File: src/rtl/arb_2to1_if.sv
// Stream bundle for the 2:1 round-robin arbiter: two source channels,
// one registered output channel and the per-source grant counters.
interface arb_2to1_if #(
    parameter int N  = 8,
    parameter int CW = 8
);
    // source 0 channel
    logic [N-1:0]  in0_data;
    logic          in0_valid;
    logic          in0_ready;
    // source 1 channel
    logic [N-1:0]  in1_data;
    logic          in1_valid;
    logic          in1_ready;
    // output channel
    logic [N-1:0]  out_data;
    logic          out_valid;
    logic          out_ready;
    logic          out_src;
    // debug / fairness counters
    logic [CW-1:0] gnt_cnt0;
    logic [CW-1:0] gnt_cnt1;

    // arbiter side
    modport slave (
        input  in0_data, in0_valid,
        input  in1_data, in1_valid,
        input  out_ready,
        output in0_ready, in1_ready,
        output out_data, out_valid, out_src,
        output gnt_cnt0, gnt_cnt1
    );

    // sources + downstream sink side
    modport master (
        output in0_data, in0_valid,
        output in1_data, in1_valid,
        output out_ready,
        input  in0_ready, in1_ready,
        input  out_data, out_valid, out_src,
        input  gnt_cnt0, gnt_cnt1
    );
endinterface

File: src/rtl/arb_2to1.sv
// Two-input round-robin stream arbiter with a registered output stage.
// One source wins per cycle; the winning word and its index are registered.
// The tie-break pointer flips to the loser after every grant, so two
// continuously valid sources alternate 0,1,0,1... starting with 0.
module arb_2to1 #(
    parameter int N  = 8,
    parameter int CW = 8
) (
    input  logic        clk,
    input  logic        rst,     // synchronous, active-low
    arb_2to1_if.slave   bus
);

    // ------------------------------------------------------------------
    // state
    // ------------------------------------------------------------------
    logic [N-1:0]  out_data_q,  out_data_d;
    logic          out_valid_q, out_valid_d;
    logic          out_src_q,   out_src_d;
    logic          prio_q,      prio_d;
    logic [CW-1:0] cnt0_q,      cnt0_d;
    logic [CW-1:0] cnt1_q,      cnt1_d;

    // ------------------------------------------------------------------
    // arbitration
    // ------------------------------------------------------------------
    logic load;      // output stage can take a word this cycle
    logic gnt_vld;   // some source wins this cycle
    logic gnt_sel;   // index of the winner (meaningful only with gnt_vld)

    // Grant decision: a lone requester wins, a tie goes to prio_q.
    // Readys are gated by rst so no handshake can complete in reset.
    always_comb begin
        load    = !out_valid_q || bus.out_ready;
        gnt_sel = 1'b0;
        gnt_vld = 1'b0;
        if (bus.in0_valid && bus.in1_valid) begin
            gnt_sel = prio_q;
        end else if (bus.in1_valid) begin
            gnt_sel = 1'b1;
        end
        if (rst && load && (bus.in0_valid || bus.in1_valid)) begin
            gnt_vld = 1'b1;
        end
    end

    assign bus.in0_ready = gnt_vld && (gnt_sel == 1'b0);
    assign bus.in1_ready = gnt_vld && (gnt_sel == 1'b1);

    // ------------------------------------------------------------------
    // next state
    // ------------------------------------------------------------------

    // Output register, pointer and counters: load on grant, clear valid on
    // an idle load (data/src keep their stale value), hold everything on stall.
    always_comb begin
        out_data_d  = out_data_q;
        out_valid_d = out_valid_q;
        out_src_d   = out_src_q;
        prio_d      = prio_q;
        cnt0_d      = cnt0_q;
        cnt1_d      = cnt1_q;
        if (load) begin
            if (gnt_vld) begin
                out_data_d  = gnt_sel ? bus.in1_data : bus.in0_data;
                out_src_d   = gnt_sel;
                out_valid_d = 1'b1;
                prio_d      = ~gnt_sel;
                if (gnt_sel) begin
                    // saturate: an all-ones counter stays put
                    if (!(&cnt1_q)) cnt1_d = cnt1_q + 1'b1;
                end else begin
                    if (!(&cnt0_q)) cnt0_d = cnt0_q + 1'b1;
                end
            end else begin
                out_valid_d = 1'b0;
            end
        end
    end

    // State register; reset drops any held word so it is never presented.
    always_ff @(posedge clk) begin
        if (!rst) begin
            out_data_q  <= '0;
            out_valid_q <= 1'b0;
            out_src_q   <= 1'b0;
            prio_q      <= 1'b0;
            cnt0_q      <= '0;
            cnt1_q      <= '0;
        end else begin
            out_data_q  <= out_data_d;
            out_valid_q <= out_valid_d;
            out_src_q   <= out_src_d;
            prio_q      <= prio_d;
            cnt0_q      <= cnt0_d;
            cnt1_q      <= cnt1_d;
        end
    end

    // ------------------------------------------------------------------
    // outputs
    // ------------------------------------------------------------------
    assign bus.out_data  = out_data_q;
    assign bus.out_valid = out_valid_q;
    assign bus.out_src   = out_src_q;
    assign bus.gnt_cnt0  = cnt0_q;
    assign bus.gnt_cnt1  = cnt1_q;

    // ------------------------------------------------------------------
    // invariants
    // ------------------------------------------------------------------

    // At most one source is accepted per cycle.
    a_one_hot_ready: assert property (@(posedge clk)
        !(bus.in0_ready && bus.in1_ready));

    // A stalled word stays put until downstream takes it.
    a_stall_stable: assert property (@(posedge clk) disable iff (!rst)
        (out_valid_q && !bus.out_ready) |=>
            (out_valid_q && $stable(out_data_q) && $stable(out_src_q)));

    // A word is always taken from a source that offered one.
    a_ready_needs_valid: assert property (@(posedge clk)
        (!bus.in0_ready || bus.in0_valid) && (!bus.in1_ready || bus.in1_valid));

endmodule

File: src/flat_wrapper.sv
// flat-port wrapper written by rule: the top's interface ports become plain ports
module arb_2to1_flat 
#(
    parameter int N  = 8,
    parameter int CW = 8
)
  (clk, rst, bus_in0_data, bus_in0_valid, bus_in1_data, bus_in1_valid, bus_out_ready, bus_in0_ready, bus_in1_ready, bus_out_data, bus_out_valid, bus_out_src, bus_gnt_cnt0, bus_gnt_cnt1);
  arb_2to1_if #(.N(N), .CW(CW)) bus_i ();
  input  logic clk;
  input  logic rst;
  input wire logic [$bits(bus_i.in0_data)-1:0] bus_in0_data;
  input wire logic [$bits(bus_i.in0_valid)-1:0] bus_in0_valid;
  input wire logic [$bits(bus_i.in1_data)-1:0] bus_in1_data;
  input wire logic [$bits(bus_i.in1_valid)-1:0] bus_in1_valid;
  input wire logic [$bits(bus_i.out_ready)-1:0] bus_out_ready;
  output wire logic [$bits(bus_i.in0_ready)-1:0] bus_in0_ready;
  output wire logic [$bits(bus_i.in1_ready)-1:0] bus_in1_ready;
  output wire logic [$bits(bus_i.out_data)-1:0] bus_out_data;
  output wire logic [$bits(bus_i.out_valid)-1:0] bus_out_valid;
  output wire logic [$bits(bus_i.out_src)-1:0] bus_out_src;
  output wire logic [$bits(bus_i.gnt_cnt0)-1:0] bus_gnt_cnt0;
  output wire logic [$bits(bus_i.gnt_cnt1)-1:0] bus_gnt_cnt1;
  assign bus_i.in0_data = bus_in0_data;
  assign bus_i.in0_valid = bus_in0_valid;
  assign bus_i.in1_data = bus_in1_data;
  assign bus_i.in1_valid = bus_in1_valid;
  assign bus_i.out_ready = bus_out_ready;
  assign bus_in0_ready = bus_i.in0_ready;
  assign bus_in1_ready = bus_i.in1_ready;
  assign bus_out_data = bus_i.out_data;
  assign bus_out_valid = bus_i.out_valid;
  assign bus_out_src = bus_i.out_src;
  assign bus_gnt_cnt0 = bus_i.gnt_cnt0;
  assign bus_gnt_cnt1 = bus_i.gnt_cnt1;
  arb_2to1 #(.N(N), .CW(CW)) u_core (.clk(clk), .rst(rst), .bus(bus_i));
endmodule
File: config.mk
export PLATFORM = asap7
export DESIGN_NAME = arb_2to1_flat
export DESIGN_NICKNAME = d
export VERILOG_FILES = /design/src/rtl/arb_2to1_if.sv /design/src/rtl/arb_2to1.sv /design/src/flat_wrapper.sv
export SDC_FILE = /design/constraint.sdc
export NUM_CORES = 1
export LEC_CHECK = 0
export BUFFER_PORTS_ARGS = -buffer_cell BUFx2_ASAP7_75t_R
export CAP_MARGIN = 25
export CELL_PAD_IN_SITES_DETAIL_PLACEMENT = 1
export CELL_PAD_IN_SITES_GLOBAL_PLACEMENT = 1
export CORE_UTILIZATION = 35
export CORNER = BC
export DETAILED_ROUTE_END_ITERATION = 6
export GPL_ROUTABILITY_DRIVEN = 1
export MAX_ROUTING_LAYER = M5
export PLACE_DENSITY = 0.8
export SLEW_MARGIN = 20
export SYNTH_ARGS = -nofsm -noshare
export SYNTH_HDL_FRONTEND = slang
export SYNTH_SLANG_ARGS = --single-unit
File: constraint.sdc
# times in ps, capacitances in fF
create_clock -name clk -period 150 [get_ports clk]
set_input_delay 22.5 -clock clk [delete_from_list [all_inputs] [get_ports clk]]
set_output_delay 22.5 -clock clk [all_outputs]
set_load 5 [all_outputs]
# [Yosys cells after proc, flatten, opt, wreduce, memory -nomap -nowiden]
# Index checks and enable logic that the tools add are counted.
[op_classes] n_addsub=2 mul=0 div_mod_pow=0 magnitude_cmp=0 eq_ne=0 n_shift=0 mux=5 n_bitwise=3 reduce_logical=13
[ops] op="$add 8x1->8 const B" count=2
[ops] op="$reduce_and 8->1" count=2
[ops] op="$mux 8" count=1
[ops] op="$reduce_and 4->1" count=2
[ops] op="$logic_and 1x1->1" count=5
[ops] op="$mux 1" count=4
[ops] op="$not 1->1" count=3
[ops] op="$logic_or 1x1->1" count=2
[ops] op="$reduce_and 2->1" count=1
[ops] op="$logic_not 1->1" count=1
[totals] regBits=27 latch_bits=0 mem_bits_rw=0 rom_bits=0 inputBits=21 word_cells=29 n_memories=0

# [Depth between registers and ports, before layout]
# Gate-level depths: netlist of the first run.
[depth] depth_word=6 depth_mapped=7

# [Worst setup path before layout of the first run]
# OpenSTA, ideal clock, no wires.
[synth_timing] path_type="reg2reg" from="register u_core.out_valid_q, in the netlist u_core.bus.out_valid" to="register u_core.cnt0_q[4], in the netlist u_core.bus.gnt_cnt0[4]" setup_ps=15.0 arrival_ps=159.6 required_time_ps=135.0 setup_slack_ps=-24.6 path_stages_with_launch=7 n_path_buf=1 synth_period_minus_slack_ps=174.6 cell_sequence="DFFHQNx1 -> OA221x2 -> BUFx6f -> OAI21x1 -> INVx5 -> AND4x1 -> AO21x2"
[synth_via] elab_chain_len=6
[synth_lines] item="start, declared" line_no="arb_2to1.sv:18" rtl="logic out_valid_q, out_valid_d;"
[synth_lines] item="start signal, assigned" line_no="arb_2to1.sv:92" rtl="out_valid_q <= out_valid_d;"
[synth_lines] item="$logic_not 1->1 (*)" line_no="arb_2to1.sv:34" rtl="load = !out_valid_q || bus.out_ready;"
[synth_lines] item="$logic_or 1x1->1 (*)" line_no="arb_2to1.sv:34"
[synth_lines] item="$logic_and 1x1->1 (2 in a row)" line_no="arb_2to1.sv:42" rtl="if (rst && load && (bus.in0_valid || bus.in1_valid)) begin"
[synth_lines] item="$mux 1" line_no="arb_2to1.sv:42"
[synth_lines] item="$reduce_and 4->1 (no line) (*)"
[synth_lines] item="end signal, assigned" line_no="arb_2to1.sv:95" rtl="cnt0_q <= cnt0_d;"
[synth_lines] item="end, declared" line_no="arb_2to1.sv:21" rtl="logic [CW-1:0] cnt0_q, cnt0_d;"
# Mark *: on every way between the ends. The rest lies on a longest branch, timed or not.
# A chain may end at the register's enable or synchronous reset.

# [Final worst setup path of the first run]
[layout_timing] from="register u_core.out_valid_q, in the netlist u_core.bus.out_valid" to="output bus_in0_ready"
[layout_via] elab_chain_len=6
[layout_lines] item="$logic_not 1->1" line_no="arb_2to1.sv:34"
[layout_lines] item="$logic_or 1x1->1" line_no="arb_2to1.sv:34"
[layout_lines] item="$logic_and 1x1->1 (2 in a row)" line_no="arb_2to1.sv:42"
[layout_lines] item="$mux 1" line_no="arb_2to1.sv:42"
[layout_lines] item="$logic_and 1x1->1" line_no="arb_2to1.sv:47" rtl="assign bus.in0_ready = gnt_vld && (gnt_sel == 1'b0);"
[layout_lines] item="end, declared" line_no="flat_wrapper.sv:16" rtl="output wire logic [$bits(bus_i.in0_ready)-1:0] bus_in0_ready;"
# No other way between the ends.

==> metrics, run 1 <==
vias ~1900; # rows 28; sequential area share after synthesis 37.92%; post-DR wirelength/cell 1.641 um; Pwr Density between 20000 and 25000 nW/um2; CP required roughly 130 ps; Worst-path clk slew approximately 37 ps; Ports about 50; HP Class in2reg; arrival time worst endpoint approximately 150 ps; Main synth FF type DFFHQNx1; CP Capture Type primary output; largest family of logic cells by synthesized area compound AO/OA/AOI/OAI gates; Starting Density between 30% and 40%; worst vdd ir 0.008044 V; CTS Hold Bufs 0; register bit count reported by yosys 27; final period utilization 116.9%; unrepaired setup endpoints after global routing yes; Post-synth top cells INVx1, DFFHQNx1, AO21x1; register area around 8 um2; first-pass GRT wire length approximately 840 um; setup violators final 20; initial DRC count 12; outcome finished, violations left; WHS Endpoint u_core.bus.out_valid$_SDFFE_PN0P_; H-tree depth 1; Worst Path Max Fanout 4; Worst R2R Path Depth 6; cell with the most instances after synthesis INVx1; P&R area growth vs syn 55.62%; non-filler cells, final ~330; vias per cell roughly 5.8; Synth area leaders DFFHQNx1, OA211x2, INVx1; CTS tree built; Clock Skew about 4.2 ps; crit start category flip-flop; Yosys top cell area share a little under two fifths; clock latency on the worst-skew pair roughly 39 ps; Mapped Nets between 150 and 200; Synth area leader DFFHQNx1; # clock sinks 27; vias in the first global route roughly 1900; failing checks setup timing; FMAX 5704 MHz; slew margin rel. 88.52%; GRT Residual Overflow 0; 1st-pass router iterations 2; xor and xnor area share after synthesis 0%; Final Slew Violations 0; Simple-Gate Fraction of Synth Area 24.37%; setup ws final -25.31 ps; Die X-Extent 9.701 um; Root Buffer Master BUFx2; die height 9.701 um; worst-case clock buffer depth 2; largest net degree at the start of global routing 21; slew of the pin with the lowest slew margin ~37 ps; core area a little under 60 um2; max-cap viol count 0; fin crit period approximately 180 ps; Warnings, synthesis 1; Fillers 449; # diodes 0; Async S/R FF share, synth 0%; Crit Path Category reg2out; Worst R2R Setup Slack -16 ps; Synth Area per Inst between 0.1 and 0.15 um2; Reg2Reg Capture Point u_core.bus.gnt_cnt0[6]$_SDFFE_PN0P_; post-synthesis cell area 20.76 um2; die footprint ~94 um2; Synth cell types 27; gpl congestion approximately 0.56; worst hold stages 3; Nets a little under 300; drt drc 0; Final Hold Viols 0; cell count after placement ~300; Buffers on Ports 48; Crit Reg-Reg Startpoint u_core.bus.out_valid$_SDFFE_PN0P_; Tot GR Track Use 8.801%; Hold Path Origin rst; Pleak 24.86 nW; antenna viol nets, final 0; area of the multi-input gates around 11 um2; Synth Instances ~170; DP HPWL 392.2 um; Compound-Gate Fraction of Synth Area between 20% and 30%; adder-cell area share of the yosys netlist 0%; fraction of layout cells with a size suffix above 1 between 60% and 70%; Num CTS Buffers 3; DP Worst Slack -14.85 ps; Routed Wire Length roughly 540 um
[worst max-delay path, cell delays in order, from the launching register on]
cell and delay [ps]:
DFFHQNx1 45, OA221x2 31, OAI21x1 14, INVx5 7
BUFx6f 14
[worst max path at each step]
stage	start	end	slack (ps)	depth (start not counted)
floorplan	u_core.bus.out_valid$_SDFFE_PN0P_	u_core.bus.gnt_cnt0[4]$_SDFFE_PN0P_	-24	6
global placement	u_core.bus.out_valid$_SDFFE_PN0P_	u_core.bus.gnt_cnt0[3]$_SDFFE_PN0P_	-12	5
detailed placement	u_core.bus.out_valid$_SDFFE_PN0P_	u_core.bus.gnt_cnt0[3]$_SDFFE_PN0P_	-15	5
CTS	u_core.bus.out_valid$_SDFFE_PN0P_	bus_in0_ready	-24	4
global route	u_core.bus.out_valid$_SDFFE_PN0P_	bus_in0_ready	-31	4
finish	u_core.bus.out_valid$_SDFFE_PN0P_	bus_in0_ready	-25	4
[through the flow]
| stage | area (um2) | total power, W | util [%] | setup TNS (ps) | hold slack, ps |
|---|---|---|---|---|---|
| 2_1_floorplan | 20.91 | 0.0003955 | - | -184.8 | 35.84 |
| 3_5_place_dp | 27.98 | 0.0004397 | 48.26 | -168.6 | 47.15 |
| 4_1_cts | 30.46 | 0.0006511 | 52.54 | -166.4 | 12.47 |
| 5_1_grt | 32.31 | 0.0006754 | 55.73 | -314.5 | 12.61 |
| 3_3_place_gp | 27.98 | 0.0004388 | 48.26 | -126.2 | 46.34 |
| 6_report | 32.31 | 0.0006605 | 55.73 | -228.5 | 12.94 |
[state kept, by name, indices dropped and copies added, names as in the netlist]
register / flops
u_core.bus.gnt_cnt0: 8
u_core.bus.gnt_cnt1: 8
u_core.bus.out_data: 8
u_core.bus.out_src: 1
u_core.bus.out_valid: 1
u_core.prio_q: 1
[cell type report]
cell class                      instances  share of cell area (%)
Timing Repair Buffer                  104                   29.06
Multi-Input combinational cell        105                   34.21
Tap cell                               56                   5.054
Clock buffer                            4                   2.031
Sequential cell                        27                   24.37
Inverter                               33                   5.280
[power breakdown]
| group | total (W) | leakage [nW] | internal (W) | switching, W |
|---|---|---|---|---|
| combinational | 0.000166 | 19.9 | 0.0000884 | 0.0000772 |
| clock | 0.000206 | 0.587 | 0.000117 | 0.0000894 |
| sequential | 0.000289 | 4.40 | 0.000284 | 0.00000441 |
[cell families after synthesis]
group                  after synthesis
AOI/OAI and AO/OA                   51
buffers and inverters               40
DFF                                 27
and+or+nand+nor                     54
[layout by cell type, fill, tap and decap left out, drive strengths merged]
cell type and count:
AO21 17, OA211 13, OR4 5, NOR2 6, AOI211 1, NAND3 1, OR2 12, AOI21 2
OA221 1, BUF 108, INV 33, DFFHQN 27, OAI21 8, AND4 3, AND3 7, AND2 6
OR5 2, OA21 8, OR3 10, AO31 1, NAND2 2
[layer usage]
metal	up-vias	routed length, um	part of all wire, %	global-route usage [%]
M1	784	-	-	-
M2	994	198	37	13.24
M3	97	279	52	14.25
M4	35	33	6.1	2.151
M5	0	29	5.4	3.254
M6	0	0	0	-
M7	-	0	0	-
[what timing repair did]
item                       CTS  global route
setup endpoints to repair   29            33
pin swaps                   15            11
setup buffers               15            11
gates resized for setup     23            30
Power figures use the tool's default switching activity.
==> inputs of run 2 (changes only) <==
- CORE_UTILIZATION: 35 -> 37
- CTS_BUF_LIST: not set -> BUFx8_ASAP7_75t_R
- PLACE_DENSITY: 0.8 -> not set
- PLACE_DENSITY_LB_ADDON: not set -> 0.1
==> run 2 against run 1 <==
Die area down 4.3%. Critical path type unchanged. Clock power shrank 13%. Wire length is 10% lower. Clock skew decreased by 2.5 ps. Setup slack improved by 6.2 ps. The run still ends with setup timing unresolved. Via count shrank 3.1%. Core utilization decreased by 0.21 points. Largest cell class unchanged.
==> metrics, run 2 (synthesis gave the netlist of run 1 again) <==
outcome finished, violations left; failing checks setup timing; register area a little under 8 um2; largest net degree at the start of global routing 15; Post-Place Cell Area between 20 and 30 um2; Buffers on Ports 48; setup ws final -19.12 ps; P&R area growth vs syn 45.29%; setup TNS -141.3 ps; CTS Hold Bufs 0; Crit Reg-Reg Startpoint u_core.prio_q$_SDFFE_PN0P_; worst-case clock buffer depth 2; initial DRC count 8; Crit Path Category reg2out; commonest non-fill, non-tap cell in the layout BUFx2; Starting Density a little under two fifths; Hold Path Origin bus_in1_data[1]; post-DR wirelength/cell 1.551 um; Tot GR Track Use a little under a tenth; crit start category flip-flop; fraction of layout cells with a size suffix above 1 between 50% and 60%; Die X-Extent 9.490 um; Ports about 50; clock latency on the worst-skew pair between 30 and 40 ps; vias per cell ~5.9; gpl congestion 0.5648; Routed Wire Length about 480 um; Clock Skew 1.774 ps; Routed M4 length 23 um; CTS tree built; Final Hold Viols 0; fin area ~30 um2; most frequent cells in the layout BUFx2, BUFx3, INVx1; final period utilization 112.7%; vias around 1900; Tot Pwr approximately 0.00063 W; Root Buffer Master BUFx8; Reg2Reg Capture Point u_core.bus.gnt_cnt0[0]$_SDFFE_PN0P_; Worst-path clk slew between 10 and 15 ps; CP required 128 ps; max-cap viol count 0; Final Slew Violations 0; worst vdd ir between 0.006 and 0.007 V; FMAX about 5900 MHz; Worst R2R Setup Slack -15 ps; M2 Routed Length roughly 190 um; DP HPWL between 300 and 400 um; # clock sinks 27; WHS Endpoint u_core.bus.out_data[1]$_SDFFE_PN0P_; drt drc 0; H-tree depth 1; die height between 9 and 10 um; arrival time worst endpoint about 150 ps; GRT Residual Overflow 0; vias in the first global route between 1500 and 2000; Num CTS Buffers 3; antenna viol nets, final 0; setup violators final 14; Nets 280; Pleak between 20 and 25 nW; # rows 27; 1st-pass router iterations 2; WL M3 approximately 240 um; CP Capture Type primary output; Worst Path Max Fanout 2; Pwr Density 20900 nW/um2; first-pass GRT wire length ~800 um; Fillers 439; die footprint approximately 90 um2; # diodes 0; unrepaired setup endpoints after global routing yes; HP Class in2reg; DP Worst Slack -7.152 ps; Worst R2R Path Depth 7; fin crit period roughly 170 ps; slew of the pin with the lowest slew margin 44.69 ps; area of the multi-input gates ~11 um2; core area about 54 um2; worst hold stages 3; slew margin rel. 86.04%
==> run 2: area by class of cell <==
type	count	area share [%]
repair buffers	89	25.52
inverters	33	5.123
clock inverters	1	0.1450
flip-flops and latches	27	26.10
clock buffers	3	1.740
well taps	54	5.220
multi-input cells	105	36.15
==> run 2: critical path: stages (launching register included) <==
cell and delay (ps):
DFFHQNx1 41, AND2x4 19, BUFx6f 12, OAI21x1 17
INVx5 7, BUFx6f 14
==> run 2: where the power goes <==
| group | switching (W) | leakage, nW | total, W | internal, W |
|---|---|---|---|---|
| Combinational | 0.0000755 | 16.4 | 0.000161 | 0.0000856 |
| Clock | 0.0000862 | 0.473 | 0.000179 | 0.0000929 |
| Sequential | 0.00000444 | 4.40 | 0.000290 | 0.000286 |
==> run 2: how the worst max path moves through the flow <==
stage | from | end | slack, ps | cells past startpoint
final | u_core.prio_q$_SDFFE_PN0P_ | bus_in0_ready | -19 | 5
after CTS | u_core.prio_q$_SDFFE_PN0P_ | bus_in0_ready | -21 | 6
after global placement | u_core.bus.gnt_cnt1[2]$_SDFFE_PN0P_ | u_core.bus.gnt_cnt1[4]$_SDFFE_PN0P_ | -3 | 5
after detailed placement | u_core.bus.out_valid$_SDFFE_PN0P_ | u_core.bus.gnt_cnt1[2]$_SDFFE_PN0P_ | -7 | 4
after floorplan | u_core.bus.out_valid$_SDFFE_PN0P_ | u_core.bus.gnt_cnt0[4]$_SDFFE_PN0P_ | -24 | 6
after global routing | u_core.prio_q$_SDFFE_PN0P_ | bus_in0_ready | -23 | 5
==> run 2: stage by stage <==
step / utilization (%) / cells / hold slack, ps
after global routing: 55.53 / 312 / 20.31
after global placement: 51.82 / 299 / 47.60
after CTS: 55.29 / 313 / 20.47
after detailed placement: 51.82 / 299 / 47.64
after floorplan: - / 172 / 35.84
final: 55.53 / 312 / 20.15
==> run 2: timing repair <==
item | in CTS | in global routing
pin swaps | 13 | 12
gates resized for setup | 16 | 13
setup endpoints to repair | 11 | 30
hold endpoints to repair | 0 | 0
setup buffers | 9 | 4
gates cloned | 1 | 0
==> run 2: routing by layer <==
layer	global-route usage, %	part of all wire (%)	up-vias
M1	-	-	755
M3	15.04	50	77
M6	-	0	0
M7	-	0	-
M4	1.837	4.8	35
M5	2.543	6.2	0
M2	13.98	38	984
